===== config.mk =====
export PLATFORM = ihp-sg13g2
export DESIGN_NAME = fifo_wr_arbiter
export DESIGN_NICKNAME = d
export VERILOG_FILES = /design/src/rtl/fifo_wr_arbiter.sv
export SDC_FILE = /design/constraint.sdc
export NUM_CORES = 1
export LEC_CHECK = 0
export BUFFER_PORTS_ARGS = -buffer_cell sg13g2_buf_2
export CAP_MARGIN = 20
export CELL_PAD_IN_SITES_DETAIL_PLACEMENT = 0
export CELL_PAD_IN_SITES_GLOBAL_PLACEMENT = 1
export CORE_MARGIN = 20
export CORE_UTILIZATION = 36
export DETAILED_ROUTE_END_ITERATION = 10
export GPL_TIMING_DRIVEN = 1
export HOLD_SLACK_MARGIN = 0.08
export PLACE_DENSITY_LB_ADDON = 0.3
export SLEW_MARGIN = 30
export SYNTH_ARGS = -nofsm -noshare
export SYNTH_HDL_FRONTEND = slang
export SYNTH_SLANG_ARGS = --single-unit
export TNS_END_PERCENT = 1

===== constraint.sdc =====
create_clock -name clk -period 2.1 [get_ports clk]
set_input_delay 0.315 -clock clk [delete_from_list [all_inputs] [get_ports clk]]
set_output_delay 0.315 -clock clk [all_outputs]
set_load 0.01 [all_outputs]

===== src/rtl/fifo_wr_arbiter.sv =====
// fifo_wr_arbiter: round-robin, burst-bounded sharing of one FIFO write port.
// Ports:
//   clk, rst      clock and synchronous active-high reset
//   req           per-requester write request (held with stable data until acked)
//   req_data      requester i data in bits [i*DATA_W +: DATA_W]
//   ack           one-hot write acknowledge to the current owner
//   fifo_wr_enb   FIFO write enable (never asserted while fifo_full is high)
//   fifo_wr_data  FIFO write data, zero when not writing
//   fifo_full     FIFO full flag
//   grant_id      current owner, valid while busy
//   busy          high while a burst is granted
// Optional (macro FIFO_WR_ARBITER_STALL_CNT_EN):
//   stall_cnt     saturating count of cycles the owner was blocked by fifo_full
//   stall_clr     clears stall_cnt, wins over increment
module fifo_wr_arbiter #(
    parameter int N_REQ     = 4,
    parameter int DATA_W    = 8,
    parameter int MAX_BURST = 4
) (
    input  logic                       clk,
    input  logic                       rst,
    input  logic [N_REQ-1:0]           req,
    input  logic [N_REQ*DATA_W-1:0]    req_data,
    output logic [N_REQ-1:0]           ack,
    output logic                       fifo_wr_enb,
    output logic [DATA_W-1:0]          fifo_wr_data,
    input  logic                       fifo_full,
    output logic [$clog2(N_REQ)-1:0]   grant_id,
    output logic                       busy
`ifdef FIFO_WR_ARBITER_STALL_CNT_EN
    ,
    output logic [15:0]                stall_cnt,
    input  logic                       stall_clr
`endif
);
    localparam int GW = $clog2(N_REQ);
    localparam int BW = $clog2(MAX_BURST) + 1;

    typedef enum logic {IDLE, BURST} state_t;

    state_t         r_state;
    state_t         w_next;
    logic [GW-1:0]  r_grant;
    logic [GW-1:0]  r_last;
    logic [BW-1:0]  r_beat;
    logic [GW-1:0]  w_win;
    logic           w_owner_req;
    logic           w_write;
    logic           w_end;

    assign w_owner_req = req[r_grant];
    // Gated by rst so a burst interrupted by reset never writes in the reset cycle.
    assign w_write     = ~rst & (r_state == BURST) & w_owner_req & ~fifo_full;
    assign w_end       = (r_state == BURST) &
                         (~w_owner_req | (w_write & (r_beat == BW'(MAX_BURST - 1))));

    // Scan from last_grant+N down to last_grant+1 so the nearest requester wins.
    always_comb begin
        w_win = '0;
        for (int i = N_REQ; i >= 1; i--) begin
            if (req[GW'((int'(r_last) + i) % N_REQ)]) w_win = GW'((int'(r_last) + i) % N_REQ);
        end
    end

    always_ff @(posedge clk) begin
        if (rst) begin
            r_state <= IDLE;
            r_grant <= '0;
            r_last  <= GW'(N_REQ - 1);
            r_beat  <= '0;
        end else begin
            r_state <= w_next;
            if (r_state == IDLE && |req) begin
                r_grant <= w_win;
                r_beat  <= '0;
            end else if (w_end) begin
                r_last  <= r_grant;
                r_beat  <= '0;
            end else if (w_write) begin
                r_beat  <= r_beat + 1'b1;
            end
        end
    end

    always_comb begin
        w_next = r_state;
        if (r_state == IDLE) w_next = |req ? BURST : IDLE;
        else                 w_next = w_end ? IDLE : BURST;
    end

    always_comb begin
        ack          = w_write ? N_REQ'(1) << r_grant : '0;
        fifo_wr_enb  = w_write;
        fifo_wr_data = w_write ? req_data[r_grant*DATA_W +: DATA_W] : '0;
        grant_id     = r_grant;
        busy         = (r_state == BURST);
    end

`ifdef FIFO_WR_ARBITER_STALL_CNT_EN
    logic [15:0] r_stall_cnt;

    always_ff @(posedge clk) begin
        if (rst || stall_clr)
            r_stall_cnt <= '0;
        else if (r_state == BURST && w_owner_req && fifo_full && r_stall_cnt != 16'hFFFF)
            r_stall_cnt <= r_stall_cnt + 16'd1;
    end

    assign stall_cnt = r_stall_cnt;
`endif

endmodule


==> results of run 1 <==
-- area by class of cell --
type,count,area (µm²)
Fill cell,226,1606
Multi-Input combinational cell,65,907.2
Timing Repair Buffer,59,526.2
Sequential cell,8,391.9
Tie cell,8,58.06
Inverter,9,48.99
Clock buffer,3,27.22
-- Yosys cell counts (2+ instances only) --
master and number:
nand3_1 4, o21ai_1 6, a21oi_1 4, a221oi_1 3
dfrbpq_1 8, mux4_1 9, buf_1 2, buf_4 2
nor3_1 3, or3_1 2, a21o_1 3, nand2_1 5
nor4_1 2, nor2_1 5, or2_1 2, nor2b_1 8
xor2_1 2, inv_1 9
-- sequential cells by signal, summed over array words and instances (netlist names) --
register,count
r_beat,3
grant_id,2
r_last,2
busy,1
-- how the worst min path moves through the flow --
stage,startpoint,slack (ns),cells past startpoint,endpoint
6_report,r_beat[2],0.32,2,r_beat[2]
3_5_place_dp,r_beat[2],0.31,2,r_beat[2]
4_1_cts,rst,0.32,2,grant_id[1]
5_1_grt,rst,0.31,2,grant_id[1]
2_1_floorplan,r_beat[2],0.28,2,r_beat[2]
3_3_place_gp,r_beat[2],0.31,2,r_beat[2]
-- kinds of logic (layout without fill, tap and decap cells) --
kind of cell	Yosys count	after routing	share of synthesized area
other cells	1	8	0.005070
xor+xnor	2	2	0.02028
simple gates	36	36	0.2332
mux	10	10	0.2522
buf+inv	15	71	0.08745
compound gates	17	17	0.1280
flops	8	8	0.2738
-- critical path, delay by kind of cell, from the launching register on --
kind	cells	cell delay [ns]
flip-flops	1	0.31
buffers and inverters	2	0.29
AND/OR/NAND/NOR	2	0.29
multiplexers	1	0.26
-- routing by layer --
layer	share of wire	global-route usage	vias up
Metal4	0.0081	0	0
Metal5	0	0	-
Metal2	0.61	0.1532	377
Metal1	-	-	458
Metal3	0.38	0.07153	12
-- per-stage QoR --
stage                     setup WS [ns]  hold slack (ns)    util  instances
after CTS                        0.4732           0.3190  0.5496        152
after detailed placement         0.5717           0.3059  0.5420        149
after floorplan                  0.9331           0.2837       -         96
final                            0.4889           0.3163  0.5496        152
after global placement           0.6087           0.3081  0.5420        149
after global routing             0.3373           0.3149  0.5496        152
-- layout by cell type (no fill, tap or decap), types with 2 or more instances in the layout --
master | netlist | routed
a221oi_1 | 3 | 3
buf_1 | 2 | 5
a21o_1 | 3 | 3
mux4_1 | 9 | 9
or3_1 | 2 | 2
o21ai_1 | 6 | 6
tiehi | 1 | 8
buf_2 | 1 | 57
or2_1 | 2 | 2
nand2_1 | 5 | 5
xor2_1 | 2 | 2
a21oi_1 | 4 | 4
nand3_1 | 4 | 4
nor4_1 | 2 | 2
nor2_1 | 5 | 5
nor3_1 | 3 | 3
dfrbpq_1 | 8 | 8
nor2b_1 | 8 | 8
inv_1 | 9 | 9
-- report_power, final --
part	internal [mW]	switching, mW
clock network	0.0282	0.0290
logic	0.0822	0.0507
registers	0.214	0.0124
total	0.324	0.0921
==> impl_metrics.ini, run 1 <==
[global_route]
grt.total_usage = 0.05342
grt_pass1_wl_mm = 6.055
grt_pass1_vias = 815
grt_max_degree = 9
overflow = 0
grt_antenna_before_repair = 0

[detailed_routing]
metal4_length_um = 33
drt_iter0_drc = 63
ant_nets = 0
drt_pass1_iterations = 4
drcViolationCount = 0
via_per_inst = 5.572
wl_per_cell_um = 26.89
wl_metal2_mm = 2.501
wl_mm = 4.087
route.metal3.wl_mm = 1.552
num_vias = 847

[sta]
period_share = 0.7672
drv_fanout = 0
setup_viol = 0
slew_headroom = 0.8881
clock.fmax_mhz = 620.7
finalSetupTns_ns = 0
hold_viol_final = 0
worst_pin_slew_ns = 0.2806
drv_slew = 0
rsz0062_at_grt = false
fin_skew_ns = 0.001252
finalCriticalPeriod_ns = 1.611

[placed_design]
dp_hpwl_mm = 3.606
io_buffers = 54
routabilityCongestion = 0.5946
postPlaceCellArea_um2 = 1932

[finish]
antenna_cells = 0
area_delta_synth_final_pct = 36.88
layout-drive-gt1-share = 0.3750
final_nets = 193
finish.instance_area_um2 = 1960

[logic_synthesis]
synth_ff_type = dfrbpq_1
synth_top_area_frac = 0.2738
synth_cell_types = 28
ys_warn_count = 1
syn_area_um2 = 1432
synth.yosys.seq_area_share = 0.2738
synthTopCellsByArea = dfrbpq_1 27%, mux4_1 24%, nor2b_1 5.1%
synth-seq-cells = 8
yosys.area.top_type = dfrbpq_1
synthCells = 89
syn_avg_cell_area_um2 = 16.08

[clock_network]
clock_sinks = 8
cts.repair.resized = 0
clock_path_buffers = 2
hold_buffers = 0
cts_root_buf = buf_2
clk_pin_slew_ns = 0.05
cts_setup_buffers = 0
ctsHtreeMaxLevel = 1
cts_tree = done
cts_made_buffers = 3
insertion_delay_ns = 0.15

[worst_setup_path]
crit_fanout = 8
end_kind = output pin
max_stage_delay_ns = 0.31
cp-startpoint = grant_id[0]
worstPathCellList = mux4_1 -> nand3_1 -> buf_1 -> nor2b_1 -> buf_2
timing.rr.start = grant_id[0]
arrival_ns = 1.30
regToRegSetupSlack_ns = 0.95
path_class = reg -> out
rr_worst_depth = 4
worstReg2RegEnd = r_beat[2]
crit_required_ns = 1.78
startpoint_type = register
crit_end = fifo_wr_data[4]
critPathSlowestCell = dfrbpq_1

[floorplanning]
io_pins = 55
fp.dieW_um = 103.1
core_area_um2 = 3565
die_area_um2 = 10620
num_rows = 15
dieHeight_um = 103.1
start_util = 0.4015
n_tap_cell = 0

[power_and_ir_drop]
cellLeakagePower_nw = 107.3
power.density_nw_per_um2 = 212.5
ir_drop_v = 0.001625
finalPower_mw = 0.4164

[run_status]
status = finished, final reports clean

[hold_path]
min_path_type = reg -> reg

[job]
maxCapViolCount = 0
No activity file was read; power rests on OpenSTA's default activity.
==> inputs of run 2 (changes only) <==
--- a/config.mk
+++ b/config.mk
@@ -5,12 +5,13 @@
 export SDC_FILE = /design/constraint.sdc
 export NUM_CORES = 1
 export LEC_CHECK = 0
+export ABC_AREA = 1
 export BUFFER_PORTS_ARGS = -buffer_cell sg13g2_buf_2
 export CAP_MARGIN = 20
 export CELL_PAD_IN_SITES_DETAIL_PLACEMENT = 0
 export CELL_PAD_IN_SITES_GLOBAL_PLACEMENT = 1
 export CORE_MARGIN = 20
-export CORE_UTILIZATION = 36
+export CORE_UTILIZATION = 31
 export DETAILED_ROUTE_END_ITERATION = 10
 export GPL_TIMING_DRIVEN = 1
 export HOLD_SLACK_MARGIN = 0.08
==> constraint.sdc (replaced) <==
create_clock -name clk -period 1.6 [get_ports clk]
set_input_delay 0.24 -clock clk [delete_from_list [all_inputs] [get_ports clk]]
set_output_delay 0.24 -clock clk [all_outputs]
set_load 0.01 [all_outputs]
==> run 2 against run 1 <==
Against the previous run:
- clock skew is 0.0026 ns higher
- utilization decreased by 8.0 points
- clock power increased by 37%
- register-to-register slack lost 0.55 ns
- setup slack got worse by 0.38 ns
- area after synthesis decreased by 0.76%
- via count up 27%
- flip-flop and latch count unchanged
- die area grew 9.2%
- sequential share of layout area fell by 0.66 points
==> impl_metrics.ini, run 2 <==
[clock_network]
ctsHtreeMaxLevel = 1
clock_path_buffers = 2
clk_pin_slew_ns = 0.05
insertion_delay_ns = 0.15
clock_sinks = 8
cts_root_buf = buf_2
cts_tree = done
hold_buffers = 0
cts_made_buffers = 3

[logic_synthesis]
synth_ff_type = dfrbpq_1
yosys.area.top_type = dfrbpq_1
synth-seq-cells = 8
synth_cell_types = 21
synth_common_cells = 25 x nand2_1, 16 x a22oi_1, 14 x inv_1
yosysMostFrequentCell = nand2_1
syn_avg_cell_area_um2 = 11.28
ys_warn_count = 1
synthTopCellsByArea = dfrbpq_1 28%, nand2_1 13%, a22oi_1 12%
synthCells = 126
syn_area_um2 = 1421
synth.yosys.seq_area_share = 0.2760
synth_top_area_frac = 0.2760

[finish]
largest_reg_flops = 3
final_nets = 238
layout_common_cells = 58 x buf_2, 25 x nand2_1, 16 x a22oi_1
area_delta_synth_final_pct = 42.66
nFillCells = 302
final_common_cell = buf_2
largest-register = r_beat
stdcell_count = 197
antenna_cells = 0
regArea_um2 = 391.9
layout-drive-gt1-share = 0.3249
multi_input_area_um2 = 901.8

[power_and_ir_drop]
power.density_nw_per_um2 = 349.1
power_frac_seq = 0.459
p_int_mw = 0.4629
cellLeakagePower_nw = 147.2
p_switching_mw = 0.2445
p_clk_frac = 0.111
power_frac_comb = 0.430
ir_drop_v = 0.004053
switching_share = 0.3456
finalPower_mw = 0.7076

[sta]
hold_slack_ns = 0.2263
fin_skew_ns = 0.003897
period_share = 0.9298
worst_pin_slew_ns = 0.2231
drv_fanout = 0
setup_viol = 0
hold_viol_final = 0
slew_headroom = 0.9110
finalCriticalPeriod_ns = 1.488
clock.fmax_mhz = 672.2
drv_slew = 0

[floorplanning]
io_pins = 55
n_tap_cell = 0
dieHeight_um = 107.7
start_util = 0.3290
die_area_um2 = 11600
fp.dieW_um = 107.7
num_rows = 17
core_area_um2 = 4318

[global_route]
grt_pass1_wl_mm = 6.235
grt_max_degree = 9
overflow = 0
grt_pass1_vias = 1053
grt_antenna_before_repair = 0
grt.total_usage = 0.04912

[worst_setup_path]
critPathSlowestCell = dfrbpq_1
arrival_ns = 1.25
worstPathCellList = inv_2 -> nor2_2 -> nand2_2 -> o21ai_1 -> nor3_1 -> nor2b_2 -> inv_2 -> buf_2 -> a21oi_1 -> buf_2
startpoint_type = register
end_kind = output pin
crit_required_ns = 1.36
rr_worst_depth = 10
max_stage_delay_ns = 0.24
path_class = reg -> out
crit_fanout = 7

[detailed_routing]
ant_nets = 0
via_per_inst = 5.447
num_vias = 1073
wl_per_cell_um = 22.44
drt_iter0_drc = 106
drcViolationCount = 0
wl_mm = 4.420
drt_pass1_iterations = 4

[placed_design]
io_buffers = 54
place_inst = 188
routabilityCongestion = 0.4932
dp_hpwl_mm = 3.760

[hold_path]
min_path_type = in -> reg
min_path_cells = 2

[run_status]
status = finished, final reports clean

[job]
maxCapViolCount = 0
[run 2: changes by cell type in the layout (fill, tap and decap cells not counted), sizes merged, moves of 4 or more]
cell	delta
nand2	+22
a22oi	+15
a21oi	+9
mux4	-9
nor2	+8
inv	+7
nand3	+6
nor2b	-6
buf	+4
[run 2: layout make-up]
class                      instances  area share
multi-input combinational         99      0.4449
timing repair buffer              63      0.2748
sequential                         8      0.1934
inverter                          16     0.04476
tie                                8     0.02865
clock buffer                       3     0.01343
[run 2: per-layer routing]
metal   global-route usage  wire length (µm)  vias to the layer above
Metal1                   -                 -                      573
Metal2              0.1306              2477                      481
Metal3             0.07319              1881                       17
Metal4                   0                60                        2
Metal5                   0                 1                        -
[run 2: repair_timing]
action                     in CTS  in global routing
gates resized for setup         0                  1
setup buffers                   0                  6
setup endpoints to repair       0                  7
[run 2: through the flow]
step	area (µm²)	worst slack (ns)	TNS (ns)	util
final	2027	0.1123	0	0.4693
after CTS	1981	0.006445	0	0.4588
after detailed placement	1954	0.1933	0	0.4525
after global placement	1954	0.2721	0	0.4525
after global routing	2027	-0.0001922	-0.0001922	0.4693
after floorplan	1471	0.3920	0	-
[run 2: critical path, delay by kind of cell, from the launching register on]
kind	cells	cell delay [ns]
flops	1	0.24
simple gates	4	0.36
buf+inv	4	0.36
compound gates	2	0.13
[run 2: cell families (layout without fill, tap and decap cells)]
logic type | after synthesis | after routing | share of synthesized area
compound gates | 33 | 33 | 0.2308
xor+xnor | 5 | 5 | 0.05111
buf+inv | 18 | 82 | 0.08433
flops | 8 | 8 | 0.2760
other cells | 1 | 8 | 0.005111
simple gates | 61 | 61 | 0.3526
[run 2: power by group through the flow]
stage          Sequential (mW)  Combinational [mW]  Clock, mW
3_3_place_gp             0.328               0.289          0
2_1_floorplan            0.322               0.198          0
3_5_place_dp             0.329               0.293          0
4_1_cts                  0.325               0.295     0.0820
5_1_grt                  0.329               0.345     0.0879
6_report                 0.325               0.304     0.0787
[run 2: worst paths after layout]
check	end	slack (ns)	startpoint
worst max-delay path	fifo_wr_data[7]	0.11	grant_id[1]
worst min-delay path	grant_id[0]	0.23	rst
worst min register to register	busy	0.36	busy
worst max register to register	grant_id[0]	0.40	r_last[0]
==> inputs of run 3 (changes only) <==
--- a/config.mk
+++ b/config.mk
@@ -15,7 +15,7 @@
 export DETAILED_ROUTE_END_ITERATION = 10
 export GPL_TIMING_DRIVEN = 1
 export HOLD_SLACK_MARGIN = 0.08
-export PLACE_DENSITY_LB_ADDON = 0.3
+export PLACE_DENSITY_LB_ADDON = 0.1
 export SLEW_MARGIN = 30
 export SYNTH_ARGS = -nofsm -noshare
 export SYNTH_HDL_FRONTEND = slang
==> run 3 against run 2 <==
Against the previous run:
- sequential share of layout area up 0.30 points
- non-clock buffer count fell by 3
- clock-buffer cell count stayed put
- via count down 3.9%
- critical endpoint unchanged
==> impl_metrics.ini, run 3 (synthesis results as in run 2) <==
[finish]
largest-register = r_beat
stdcell_count = 194
antenna_cells = 0
area_delta_synth_final_pct = 41.76
nFillCells = 286
layout_common_cells = 57 x buf_2, 25 x nand2_1, 16 x a22oi_1
layout-drive-gt1-share = 0.3402
final_common_cell = buf_2
largest_reg_flops = 3
finish.instance_area_um2 = 2014
final_nets = 235

[sta]
fin_skew_ns = 0.001441
rsz0062_at_grt = false
period_share = 0.9122
drv_fanout = 0
hold_viol_final = 0
finalCriticalPeriod_ns = 1.460
setup_viol = 0
slew_headroom = 0.9165
worst_pin_slew_ns = 0.2093
hold_slack_ns = 0.2251
finalSetupTns_ns = 0
drv_slew = 0
clock.fmax_mhz = 685.2

[detailed_routing]
drt_pass1_iterations = 4
num_vias = 1031
wl_per_cell_um = 21.71
wl_mm = 4.211
via_per_inst = 5.314
ant_nets = 0
drcViolationCount = 0
drt_iter0_drc = 29

[global_route]
grt_pass1_wl_mm = 6.242
grt_pass1_vias = 1038
grt_max_degree = 9
overflow = 0
grt_antenna_before_repair = 0
grt.total_usage = 0.04940

[floorplanning]
die_area_um2 = 11600
start_util = 0.3290
core_area_um2 = 4318
dieHeight_um = 107.7
n_tap_cell = 0
io_pins = 55
num_rows = 17
fp.dieW_um = 107.7

[placed_design]
postPlaceCellArea_um2 = 1954
place_inst = 188
routabilityCongestion = 0.4962
dp_hpwl_mm = 3.630
io_buffers = 54

[clock_network]
insertion_delay_ns = 0.15
clock_path_buffers = 2
cts_root_buf = buf_2
clk_pin_slew_ns = 0.05
cts_tree = done
hold_buffers = 0
clock_sinks = 8
cts_made_buffers = 3
ctsHtreeMaxLevel = 1

[worst_setup_path]
startpoint_type = register
end_kind = output pin
crit_required_ns = 1.36
worstPathCellList = nand2_1 -> o21ai_1 -> nor3_2 -> nor2b_2 -> inv_2 -> buf_1 -> a21oi_1 -> buf_2
crit_fanout = 7
arrival_ns = 1.22
critPathSlowestCell = dfrbpq_2
max_stage_delay_ns = 0.23
path_class = reg -> out

[power_and_ir_drop]
cellLeakagePower_nw = 151.8
ir_drop_v = 0.003741
power.density_nw_per_um2 = 351.9

[hold_path]
min_path_type = in -> reg

[job]
maxCapViolCount = 0

[run_status]
status = finished, final reports clean
## run 3: repair_timing
item                                    4_1_cts  5_1_grt
setup buffers                                 0        3
resized for setup                             0        3
endpoints found under the setup margin        0        6
## run 3: critical path, delay by kind of cell (launching register included)
family / cells / cell delay [ns]
AOI/OAI and AO/OA: 2 / 0.22
buffers and inverters: 3 / 0.32
DFF: 1 / 0.23
and+or+nand+nor: 3 / 0.29
## run 3: power by group
part           switching [mW]  total, mW  internal [mW]
Combinational           0.178      0.302          0.125
Sequential             0.0265      0.328          0.302
Clock                  0.0411     0.0782         0.0370
## run 3: per-stage QoR
step / utilization / total power, mW / setup slack (ns)
5_1_grt: 0.4664 / 0.7621 / 0.03052
3_3_place_gp: 0.4525 / 0.6207 / 0.2352
3_5_place_dp: 0.4525 / 0.6227 / 0.2061
6_report: 0.4664 / 0.7087 / 0.1405
2_1_floorplan: - / 0.5204 / 0.3920
4_1_cts: 0.4588 / 0.7011 / 0.02424
## run 3: path summary, 6_finish.rpt
kind	cells after the start	from	slack [ns]	endpoint
worst max-delay path	8	grant_id[0]	0.14	fifo_wr_data[7]
worst min-delay path	2	rst	0.23	grant_id[0]
worst max register to register	9	r_last[0]	0.49	grant_id[0]
worst min register to register	2	busy	0.35	busy
## run 3: layout make-up
class	count	area, µm²	area share
Clock buffer	3	27.22	0.01351
Inverter	16	90.72	0.04505
Multi-Input combinational cell	99	909.0	0.4514
Sequential cell	8	395.5	0.1964
Tie cell	8	58.06	0.02883
Timing Repair Buffer	60	533.4	0.2649
## run 3: metal layers
metal | global-route usage | up-vias | share of wire | wire [µm]
Metal5 | 0 | - | 0 | 0
Metal4 | 0 | 0 | 0.0074 | 31
Metal3 | 0.07934 | 13 | 0.46 | 1919
Metal2 | 0.1237 | 453 | 0.54 | 2260
Metal1 | - | 565 | - | -
